===== config.mk =====
export PLATFORM = ihp-sg13g2
export DESIGN_NAME = lock_code_emitter
export DESIGN_NICKNAME = d
export VERILOG_FILES = /design/src/rtl/lock_code_emitter.sv
export SDC_FILE = /design/constraint.sdc
export NUM_CORES = 1
export LEC_CHECK = 0
export BUFFER_PORTS_ARGS = -buffer_cell sg13g2_buf_4
export CAP_MARGIN = 15
export CORE_ASPECT_RATIO = 0.75
export CORE_MARGIN = 35
export CORE_UTILIZATION = 45
export CTS_CLUSTER_DIAMETER = 150
export DETAILED_ROUTE_END_ITERATION = 8
export PLACE_DENSITY = 0.65
export SLEW_MARGIN = 20
export SYNTH_ARGS = -nofsm -noshare
export SYNTH_HDL_FRONTEND = slang
export SYNTH_SLANG_ARGS = --single-unit

===== constraint.sdc =====
create_clock -name clk_out -period 3.2 [get_ports clk_out]
set_clock_uncertainty 0.1 [all_clocks]
set_input_delay 0.32 -clock clk_out [delete_from_list [all_inputs] [get_ports clk_out]]
set_output_delay 0.32 -clock clk_out [all_outputs]
set_load 0.05 [all_outputs]

===== src/rtl/lock_code_emitter.sv =====
// Replays a stored lock combination as one-hot single-cycle pulses on a 4-bit bus,
// and learns a new combination from detector pulses while learn is held high.
module lock_code_emitter #(
  parameter int unsigned           CODE_LEN     = 4,
  parameter int unsigned           GAP_CYCLES   = 3,
  parameter logic [2*CODE_LEN-1:0] DEFAULT_CODE = 8'h87
) (
  input  logic       clk_out,
  input  logic       rst,
  input  logic       start,
  input  logic       learn,
  input  logic [3:0] btn_pulse,
  output logic [3:0] pulse_out,
  output logic       busy,
  output logic       done,
  output logic       learning,
  output logic       learned,
  output logic       err
);

  localparam int unsigned IdxW = (CODE_LEN > 1) ? $clog2(CODE_LEN) : 1;
  localparam int unsigned CntW = (GAP_CYCLES > 0) ? $clog2(GAP_CYCLES + 1) : 1;
  localparam logic [IdxW-1:0] LastIdx = IdxW'(CODE_LEN - 1);
  localparam logic [CntW-1:0] GapInit = CntW'(GAP_CYCLES);

  typedef enum logic [2:0] {StIdle, StEmit, StGap, StDone, StLearn} state_e;

  state_e                state_q, state_d;
  logic [IdxW-1:0]       idx_q, idx_d;
  logic [CntW-1:0]       cnt_q, cnt_d;
  logic [2*CODE_LEN-1:0] code_q, code_d;
  logic [2*CODE_LEN-1:0] shadow_q, shadow_d;
  logic                  block_q, block_d;
  logic [3:0]            pulse_q, pulse_d;
  logic                  busy_q, busy_d;
  logic                  done_q, done_d;
  logic                  learning_q, learning_d;
  logic                  learned_q, learned_d;
  logic                  err_q, err_d;

  logic       commit;
  logic       learn_err;
  logic       btn_onehot;
  logic [1:0] btn_enc;

  assign btn_onehot = (btn_pulse != 4'b0000) && ((btn_pulse & (btn_pulse - 4'b0001)) == 4'b0000);

  always_comb begin
    btn_enc = 2'd0;
    unique case (btn_pulse)
      4'b0010: btn_enc = 2'd1;
      4'b0100: btn_enc = 2'd2;
      4'b1000: btn_enc = 2'd3;
      default: btn_enc = 2'd0;
    endcase
  end

  // State and datapath registers
  always_ff @(posedge clk_out or posedge rst) begin
    if (rst) begin
      state_q  <= StIdle;
      idx_q    <= '0;
      cnt_q    <= '0;
      code_q   <= DEFAULT_CODE;
      shadow_q <= '0;
      block_q  <= 1'b0;
    end else begin
      state_q  <= state_d;
      idx_q    <= idx_d;
      cnt_q    <= cnt_d;
      code_q   <= code_d;
      shadow_q <= shadow_d;
      block_q  <= block_d;
    end
  end

  // Next-state logic
  always_comb begin
    state_d   = state_q;
    idx_d     = idx_q;
    cnt_d     = cnt_q;
    code_d    = code_q;
    shadow_d  = shadow_q;
    block_d   = block_q;
    commit    = 1'b0;
    learn_err = 1'b0;
    // A commit blocks LEARN re-entry until learn has been seen low.
    if (!learn) begin
      block_d = 1'b0;
    end
    unique case (state_q)
      StIdle: begin
        if (learn) begin
          if (!block_q) begin
            state_d  = StLearn;
            idx_d    = '0;
            shadow_d = '0;
          end
        end else if (start) begin
          state_d = StEmit;
          idx_d   = '0;
        end
      end
      StEmit: begin
        if (idx_q == LastIdx) begin
          state_d = StDone;
        end else if (GAP_CYCLES == 0) begin
          idx_d = idx_q + IdxW'(1);
        end else begin
          state_d = StGap;
          cnt_d   = GapInit;
        end
      end
      StGap: begin
        if (cnt_q == CntW'(1)) begin
          state_d = StEmit;
          idx_d   = idx_q + IdxW'(1);
        end else begin
          cnt_d = cnt_q - CntW'(1);
        end
      end
      StDone: begin
        state_d = StIdle;
        idx_d   = '0;
      end
      StLearn: begin
        if (!learn) begin
          // Abort wins over a coincident symbol.
          state_d = StIdle;
          idx_d   = '0;
        end else if (btn_pulse == 4'b0000) begin
          state_d = StLearn;
        end else if (btn_onehot) begin
          shadow_d[2*idx_q +: 2] = btn_enc;
          if (idx_q == LastIdx) begin
            code_d  = shadow_d;
            commit  = 1'b1;
            block_d = 1'b1;
            state_d = StIdle;
            idx_d   = '0;
          end else begin
            idx_d = idx_q + IdxW'(1);
          end
        end else begin
          learn_err = 1'b1;
          shadow_d  = '0;
          idx_d     = '0;
        end
      end
      default: begin
        state_d = StIdle;
        idx_d   = '0;
      end
    endcase
  end

  // Outputs are decoded from the next state so they line up with the state register.
  always_comb begin
    pulse_d = 4'b0000;
    if (state_d == StEmit) begin
      pulse_d = 4'b0001 << code_q[2*idx_d +: 2];
    end
    busy_d     = (state_d == StEmit) || (state_d == StGap) || (state_d == StDone);
    done_d     = (state_d == StDone);
    learning_d = (state_d == StLearn);
    learned_d  = commit;
    err_d      = learn_err;
  end

  always_ff @(posedge clk_out or posedge rst) begin
    if (rst) begin
      pulse_q    <= 4'b0000;
      busy_q     <= 1'b0;
      done_q     <= 1'b0;
      learning_q <= 1'b0;
      learned_q  <= 1'b0;
      err_q      <= 1'b0;
    end else begin
      pulse_q    <= pulse_d;
      busy_q     <= busy_d;
      done_q     <= done_d;
      learning_q <= learning_d;
      learned_q  <= learned_d;
      err_q      <= err_d;
    end
  end

  assign pulse_out = pulse_q;
  assign busy      = busy_q;
  assign done      = done_q;
  assign learning  = learning_q;
  assign learned   = learned_q;
  assign err       = err_q;

endmodule


==> results_dict.tcl, run 1 <==
set metrics [dict create \
    vias 1172 \
    num_io_pins 17 \
    setup_viol 0 \
    grt_max_degree 9 \
    cts.clk_slew.worst_paths_ps 40 \
    final_common_cell "dfrbpq_1" \
    diodes 0 \
    synthSimpleGateAreaFrac_pct 23.1 \
    synth_xor_area_share_pct 1.02 \
    final_nets 199 \
    hpwl_um 3730 \
    min_period_ps 1640 \
    drv_fanout 0 \
    worst-path-buf-inv 1 \
    rows 17 \
    yosys_warnings 1 \
    grt_pass1_vias 1231 \
    overflow 0 \
    core-area_sq_um 5860 \
    cts_resized 0 \
    r2r-start "state_q[0]$_DFF_PP0_" \
    hold_buffers 0 \
    leakagePower_nw 180 \
    crit_type "register to register" \
    critical-path-max-stage-delay_ps 280 \
    syn-num-nets 169 \
    whs_ps 190 \
    period_share_pct 51.2 \
    worst_slew_pin_slew_ps 296 \
    final_cells 191 \
    grt_pass1_wl_um 7490 \
    crit_arrival_ps 1640 \
    firstDrtPassIters 4 \
    avgSynthCellArea_sq_um 17.6 \
    worstHoldStart "learn" \
    die_h_um 139 \
    hp-class "input port to register" \
    die_width_um 162 \
    crit_chain "buf_1, nand2b_1, o21ai_1, a221oi_1, nand2b_1, nand3_1, mux4_1, nor2_1" \
    totalWireLength_um 4660 \
    rsz0062_at_grt "no" \
    ys_seq_area_share_pct 51.9 \
    status "completed" \
    port_buffers 16 \
    fmax_mhz 611 \
    place.gp.congestion 0.475 \
    cts_tree "done" \
    ir_worst_vdd_v 0.00169 \
    viasPerCell 6.14 \
    first_iter_violations 60 \
    setup_tns_ps 0 \
    muxShareOfSynthArea_pct 7.30 \
    multiInputGateArea_sq_um 1220 \
    tap_cells 0 \
    cp_max_fo 5 \
    syn_area_sq_um 2830 \
    clock_latency_ps 220 \
    placed_cells 180 \
    areaGrowthSynthToFinish_pct 12.8 \
    final_hold_viol_count 0 \
    start_kind "register" \
    crit_required_ps 3200 \
    synth_comb_area_leader "simple AND/OR/NAND/NOR gates" \
    cts_setup_buffers 0 \
    dieArea_sq_um 22400 \
    synth.distinct_cells 32 \
    slew_viol_final 0 \
    numCtsBuffers 9 \
    endpoint_kind "register" \
    path_delay_family "simple AND/OR/NAND/NOR gates" \
    ys_ff_latch 30 \
    start_util_pct 48.4 \
    grt_use_total_pct 2.93 \
    h-tree-depth 3 \
    synth_compound_area_share_pct 11.8 \
    cts_root_buf "buf_4" \
    ant_nets 0 \
    final.fill_count 340 \
    maxSlewHeadroom_pct 88.2 \
    startpoint "state_q[0]$_DFF_PP0_" \
    drv_cap 0 \
    layout_common_cells "dfrbpq_1, buf_4, nand2_1" \
    cp_common_cell "nand2b_1" \
    seq_area_sq_um 1470 \
    p_per_area_nw_per_um2 303 \
    wl_per_cell_um 24.4 \
    antenna_found_initial 0 \
    final_util_pct 54.6 \
    cts_sinks 30 \
    synthCells 161 \
    drc 0 \
    drive_above_1_share_pct 19.4 \
    ctsLongestPathBuffers 2 \
    crit_slowest_cell "mux4_1" \
]
cell usage after synthesis:
cell type | instances | area, sq um
buf_2 | 1 | 9.07
nand2_1 | 16 | 116
a21oi_1 | 8 | 72.6
or3_2 | 1 | 14.5
or2_2 | 5 | 54.4
nand4_1 | 1 | 10.9
or3_1 | 1 | 12.7
nor4_2 | 2 | 43.5
and4_1 | 1 | 14.5
buf_8 | 1 | 23.6
nand2_2 | 1 | 10.9
buf_4 | 2 | 29.0
mux2_1 | 3 | 54.4
nor3_1 | 3 | 27.2
a21o_1 | 1 | 12.7
nand3_1 | 3 | 27.2
xnor2_1 | 2 | 29.0
nand2b_1 | 11 | 99.8
dfrbpq_1 | 30 | 1470
mux4_1 | 4 | 152
and3_1 | 2 | 25.4
inv_1 | 13 | 70.8
buf_1 | 1 | 7.26
nor4_1 | 1 | 10.9
a221oi_1 | 1 | 14.5
o21ai_1 | 13 | 118
a22oi_1 | 8 | 86.8
nor2_2 | 1 | 10.9
and2_1 | 3 | 27.2
a21oi_2 | 2 | 29.0
nor2_1 | 13 | 94.3
nor2b_1 | 6 | 54.4
layer usage:
metal,vias up,global-route usage [%],wire length (um)
Metal5,-,0,0
Metal4,0,0,23
Metal3,6,5.13,2270
Metal2,529,6.72,2360
Metal1,637,-,-
metrics by stage:
stage / total power, mW / setup WS [ps] / cell area, sq um
3_3_place_gp: 0.782 / 1580 / 3060
2_1_floorplan: 0.741 / 1750 / 2830
6_report: 0.970 / 1560 / 3200
5_1_grt: 1.01 / 1430 / 3200
4_1_cts: 0.977 / 1570 / 3200
3_5_place_dp: 0.786 / 1540 / 3060
logic make-up (layout without fill, tap and decap cells):
kind of cell	Yosys count	count (layout)
AO/OA/AOI/OAI	33	33
XOR/XNOR	2	2
buffers and inverters	18	48
flip-flops	30	30
multiplexers	7	7
AND/OR/NAND/NOR	71	71
final timing paths:
kind	to	slack (ps)	cells past startpoint
max reg2reg	pulse_out[2]$_DFF_PP0_	1560	8
max	pulse_out[2]$_DFF_PP0_	1560	8
min reg2reg	code_q[0]$_DFFE_PP1P_	190	1
min in group asynchronous	pulse_out[1]$_DFF_PP0_	300	2
min	learning$_DFF_PP0_	190	3
max in group asynchronous	learned$_DFF_PP0_	2160	4
power breakdown:
group          switching (mW)  internal (mW)  total [mW]
logic                   0.106         0.0813       0.188
clock network          0.0874          0.104       0.192
registers              0.0278          0.563       0.590
total                   0.221          0.748       0.970
layout make-up:
type	instances	share of cell area (%)
flip-flops and latches	30	46.0
repair buffers	24	9.08
clock inverters	2	0.341
inverters	13	2.21
clock buffers	9	4.09
multi-input cells	113	38.3
sequential cells by signal (all words and copies together) (netlist names):
signal,cells
code_q,8
shadow_q,6
pulse_out,4
cnt_q,2
idx_q,2
state_q,2
block_q,1
busy,1
done,1
err,1
learned,1
learning,1
tightest hold or removal path, cell delays in order:
cell,delay (ps)
buf_4,70
nand3_1,50
a21oi_1,40
(Power assumes the default switching activity.)
==> inputs of run 2 (changes only) <==
--- a/config.mk
+++ b/config.mk
@@ -5,6 +5,7 @@
 export SDC_FILE = /design/constraint.sdc
 export NUM_CORES = 1
 export LEC_CHECK = 0
+export ABC_AREA = 1
 export BUFFER_PORTS_ARGS = -buffer_cell sg13g2_buf_4
 export CAP_MARGIN = 15
 export CORE_ASPECT_RATIO = 0.75
==> constraint.sdc (replaced) <==
create_clock -name clk_out -period 1.6 [get_ports clk_out]
set_clock_uncertainty 0.1 [all_clocks]
set_input_delay 0.16 -clock clk_out [delete_from_list [all_inputs] [get_ports clk_out]]
set_output_delay 0.16 -clock clk_out [all_outputs]
set_load 0.05 [all_outputs]
==> run 2 against run 1 <==
- sequential power increased by 120%
- via count increased by 15%
- count of clock-buffer cells in the layout unchanged
- highest routed layer unchanged
- die area increased by 1.3%
==> results_dict.tcl, run 2 <==
set metrics [dict create \
    diodes 0 \
    p_seq_share_pct 57.4 \
    antenna_found_initial 0 \
    min_period_ps 1440 \
    synthSimpleGateAreaFrac_pct 29.5 \
    yosysMostFrequentCell "nand2_1" \
    port_buffers 16 \
    hpwl_um 4220 \
    overflow 0 \
    core-area_sq_um 5950 \
    drc 0 \
    totalWireLength_um 5280 \
    leakagePower_nw 175 \
    start_util_pct 48.8 \
    grt_use_total_pct 3.28 \
    final_nets 246 \
    ant_nets 0 \
    synth_xor_area_share_pct 0 \
    layout_common_cells "nand2_1, dfrbpq_1, inv_1" \
    drive_above_1_share_pct 15.7 \
    combPwrFrac_pct 25.8 \
    cts_root_buf "buf_4" \
    clock_latency_ps 220 \
    ys_seq_area_share_pct 54.0 \
    synthCells 200 \
    maxSlewHeadroom_pct 86.5 \
    synth.largest_area_cell "dfrbpq_1" \
    endpoint_kind "register" \
    hp-class "input port to register" \
    p_sw_mw 0.604 \
    reg2regPathDepth 10 \
    clockPowerShare_pct 16.8 \
    grt_pass1_wl_um 8290 \
    drv_cap 0 \
    yosys_warnings 1 \
    power.internal_mw 1.67 \
    die_h_um 140 \
    place.gp.congestion 0.515 \
    synth_compound_area_share_pct 10.2 \
    dieArea_sq_um 22700 \
    p_sw_share_pct 26.5 \
    rsz0062_at_grt "no" \
    areaGrowthSynthToFinish_pct 15.7 \
    synth.distinct_cells 17 \
    setup_tns_ps 0 \
    num_io_pins 17 \
    wl_per_cell_um 22.4 \
    status "completed" \
    grt_max_degree 9 \
    final_hold_viol_count 0 \
    first_iter_violations 48 \
    start_kind "register" \
    synth_flop_cell "dfrbpq_1" \
    syn-num-nets 208 \
    die_width_um 163 \
    reg2reg_setup_slack_ps 160 \
    tap_cells 0 \
    yosys-top-cells-area "dfrbpq_1, nand2_1, o21ai_1, nand3_1, inv_1" \
    crit_arrival_ps 1440 \
    synth.top_cell.area_share_pct 54.0 \
    viasPerCell 5.70 \
    yosys-top-cells-count "nand2_1, dfrbpq_1, inv_1" \
    fmax_mhz 692 \
    p_total_mw 2.28 \
    numCtsBuffers 9 \
    synth_comb_area_leader "simple AND/OR/NAND/NOR gates" \
    crit_type "register to register" \
    avgSynthCellArea_sq_um 14.5 \
    ctsLongestPathBuffers 2 \
    cts_sinks 32 \
    rows 17 \
    whs_path_depth 3 \
    p_per_area_nw_per_um2 677 \
    cts.clk_slew.worst_paths_ps 40 \
    cts_tree "done" \
    firstDrtPassIters 4 \
    crit_required_ps 1590 \
    syn_area_sq_um 2900 \
    vias 1346 \
    period_share_pct 90.3 \
    cp_max_fo 6 \
    muxShareOfSynthArea_pct 0.625 \
    final_common_cell "nand2_1" \
    drv_fanout 0 \
    slew_viol_final 0 \
    whs_ps 47.1 \
    ys_ff_latch 32 \
    grt_pass1_vias 1351 \
    ir_worst_vdd_v 0.00803 \
    h-tree-depth 3 \
    worst_slew_pin_slew_ps 339 \
    setup_viol 0 \
]
run 2: cell types whose count changed after synthesis, sizes merged, moves of 4 or more:
cell    previous run  this run
o21ai             13        22
buf                5         1
or2                5         0
mux4               4         0
nor2              14        25
a22oi              8         3
inv               13        29
nand2b            11         6
nand3              3        18
nand2             17        46
run 2: path summary, 6_finish.rpt:
check                                             start                       to
worst min register to register  shadow_q[4]$_DFFE_PP0P_  shadow_q[4]$_DFFE_PP0P_
max in group asynchronous                           rst     cnt_q[0]$_DFFE_PP0P_
worst max register to register     state_q[1]$_DFF_PP0_   pulse_out[0]$_DFF_PP0_
min in group asynchronous                           rst  shadow_q[4]$_DFFE_PP0P_
worst min-delay path                              learn        block_q$_DFF_PP0_
worst max-delay path               state_q[1]$_DFF_PP0_   pulse_out[0]$_DFF_PP0_
run 2: layout make-up:
class                   count  area [sq um]
flip-flops and latches     32          1570
clock buffers               9           131
multi-input cells         138          1170
fillers                   354          2590
inverters                  29           158
repair buffers             28           330
run 2: logic make-up (layout without fill, tap and decap cells):
logic type | after synthesis | count (layout)
AO/OA/AOI/OAI | 32 | 32
buffers and inverters | 30 | 66
flip-flops | 32 | 32
multiplexers | 1 | 1
AND/OR/NAND/NOR | 105 | 105
run 2: power groups by stage:
stage                     Combinational [mW]  Clock, mW  Sequential, mW
after global routing                   0.662      0.422            1.31
after CTS                              0.577      0.392            1.30
final                                  0.587      0.382            1.31
after detailed placement               0.576          0            1.31
after floorplan                        0.360          0            1.36
after global placement                 0.556          0            1.31
run 2: worst max-delay path: stages (launching register included):
cell and delay, ps:
dfrbpq_1 220, inv_1 60, nor3_1 180, nand2b_1 140, nand3_1 160, nand2_2 130, nand2b_2 50, nand2_1 50
nand2_1 40, nand3_1 110, nor2b_1 70
run 2: timing repair:
action                     CTS  global route
hold buffers                 0             0
setup endpoints to repair    0             6
setup buffers                0             2
resized for setup            0             1
run 2: routing by layer:
metal,vias up,GRT usage (%),wire [um]
Metal1,736,-,-
Metal5,-,0,0
Metal4,0,0,97
Metal2,590,7.14,2520
Metal3,20,6.07,2660
run 2: metrics by stage:
step	area, sq um	instances	worst slack (ps)	utilization (%)
finish	3360	236	155	56.4
global route	3360	236	1.64	56.4
CTS	3340	234	89.3	56.1
detailed placement	3210	225	88.9	53.9
global placement	3210	225	119	53.9
floorplan	2900	200	101	-
==> inputs of run 3 (changes only) <==
--- a/config.mk
+++ b/config.mk
@@ -10,10 +10,10 @@
 export CAP_MARGIN = 15
 export CORE_ASPECT_RATIO = 0.75
 export CORE_MARGIN = 35
-export CORE_UTILIZATION = 45
+export CORE_UTILIZATION = 55
 export CTS_CLUSTER_DIAMETER = 150
 export DETAILED_ROUTE_END_ITERATION = 8
-export PLACE_DENSITY = 0.65
+export PLACE_DENSITY = 0.78
 export SLEW_MARGIN = 20
 export SYNTH_ARGS = -nofsm -noshare
 export SYNTH_HDL_FRONTEND = slang
==> run 3 against run 2 <==
- register-to-register slack got worse by 30 ps
- global-route usage increased by 0.14 points
- die area decreased by 9.9%
- count of clock-buffer cells in the layout unchanged
- clock power decreased by 3%
- setup slack got worse by 35 ps
- hold slack improved by 12 ps
- sequential share of layout area decreased by 0.18 points
- design area increased by 0.27%
- critical path type unchanged
- critical endpoint is now pulse_out[1]$_DFF_PP0_
==> results_dict.tcl, run 3 (same netlist as run 2, synthesis figures left out) <==
set metrics [dict create \
    final_nets 247 \
    leakagePower_nw 104 \
    grt_max_degree 9 \
    layout_common_cells "nand2_1, dfrbpq_1, inv_1" \
    start_kind "register" \
    core-area_sq_um 4740 \
    p_sw_mw 0.601 \
    slew_viol_final 0 \
    fmax_mhz 676 \
    grt_pass1_vias 1363 \
    cts_sinks 32 \
    diodes 0 \
    cts_tree "done" \
    h-tree-depth 3 \
    cts_root_buf "buf_4" \
    final_hold_viol_count 0 \
    status "completed" \
    drive_above_1_share_pct 14.8 \
    power.internal_mw 1.68 \
    wl_per_cell_um 21.5 \
    crit_required_ps 1590 \
    port_buffers 16 \
    clockPowerShare_pct 16.3 \
    final_common_cell "nand2_1" \
    drc 0 \
    clock_latency_ps 210 \
    p_sw_share_pct 26.4 \
    place.gp.congestion 0.470 \
    dieArea_sq_um 20500 \
    cp_max_fo 6 \
    setup_viol 0 \
    p_seq_share_pct 57.2 \
    die_h_um 133 \
    p_total_mw 2.28 \
    crit_arrival_ps 1470 \
    final.fill_count 225 \
    rows 15 \
    die_width_um 154 \
    hp-class "input port to register" \
    grt_pass1_wl_um 8060 \
    firstDrtPassIters 4 \
    viasPerCell 5.95 \
    num_io_pins 17 \
    period_share_pct 92.5 \
    ir_worst_vdd_v 0.00482 \
    hold_buffers 0 \
    ctsLongestPathBuffers 2 \
    grt_use_total_pct 3.42 \
    maxSlewHeadroom_pct 87.4 \
    combPwrFrac_pct 26.5 \
    p_per_area_nw_per_um2 677 \
    totalWireLength_um 5090 \
    endpoint_kind "register" \
    drv_fanout 0 \
    min_period_ps 1480 \
    first_iter_violations 117 \
    final_util_pct 71.1 \
    hpwl_um 4080 \
    antenna_found_initial 0 \
    tap_cells 0 \
    crit_type "register to register" \
    vias 1411 \
    start_util_pct 61.3 \
    worst_slew_pin_slew_ps 315 \
    numCtsBuffers 9 \
    overflow 0 \
    cts.clk_slew.worst_paths_ps 40 \
    drv_cap 0 \
    ant_nets 0 \
    areaGrowthSynthToFinish_pct 16.0 \
]
[run 3: cell types whose count changed in the layout (fill, tap and decap cells not counted), sizes merged]
cell  change
buf       +1
[run 3: through the flow]
stage | cells | cell area, sq um | TNS (ps) | hold WS [ps] | setup slack, ps
2_1_floorplan | 200 | 2900 | 0 | 166 | 101
4_1_cts | 234 | 3330 | 0 | 49.0 | 102
5_1_grt | 237 | 3370 | -21.9 | 48.2 | -12.4
6_report | 237 | 3370 | 0 | 58.8 | 121
3_3_place_gp | 225 | 3200 | 0 | 182 | 175
3_5_place_dp | 225 | 3200 | 0 | 180 | 112
[run 3: repair_timing]
item                                    in CTS  in global routing
gates resized for setup                      0                  0
setup buffers                                0                  3
endpoints found under the setup margin       0                  5
[run 3: final cells by class]
| cell class | count | area [sq um] | share of cell area (%) |
|---|---|---|---|
| Timing Repair Buffer | 29 | 341 | 10.1 |
| Inverter | 29 | 158 | 4.68 |
| Clock buffer | 9 | 131 | 3.88 |
| Multi-Input combinational cell | 138 | 1170 | 34.8 |
| Sequential cell | 32 | 1570 | 46.5 |
[run 3: worst paths after layout]
check / from / to / slack (ps) / cells after the start
max: state_q[0]$_DFF_PP0_ / pulse_out[1]$_DFF_PP0_ / 120 / 11
min: learn / block_q$_DFF_PP0_ / 60 / 3
min reg2reg: code_q[1]$_DFFE_PP1P_ / code_q[1]$_DFFE_PP1P_ / 190 / 2
max reg2reg: state_q[0]$_DFF_PP0_ / pulse_out[1]$_DFF_PP0_ / 120 / 11
min in group asynchronous: rst / err$_DFF_PP0_ / 110 / 2
max in group asynchronous: rst / learned$_DFF_PP0_ / 780 / 4
[run 3: power by group through the flow]
stage	Sequential [mW]	Clock, mW	Combinational, mW
finish	1.31	0.372	0.603
global route	1.32	0.410	0.665
CTS	1.30	0.383	0.573
detailed placement	1.31	0	0.571
global placement	1.31	0	0.550
floorplan	1.36	0	0.360
[run 3: worst max-delay path, stage by stage (launching register included)]
cell and delay, ps:
dfrbpq_1 240, nor2_2 60, nand3_1 50, buf_4 110, nor2_2 40, nand2_2 60, nand3_1 220, nand2_2 150
nand2_1 80, nand3_1 60, nand3_1 120, nor2b_1 70
[run 3: layer usage]
layer	routed length (um)	share of wire, %	vias to the layer above	track usage (%)
Metal1	-	-	742	-
Metal3	2320	46	41	5.94
Metal2	2530	50	628	7.87
Metal4	236	4.6	0	0.0857
Metal5	0	0	-	0
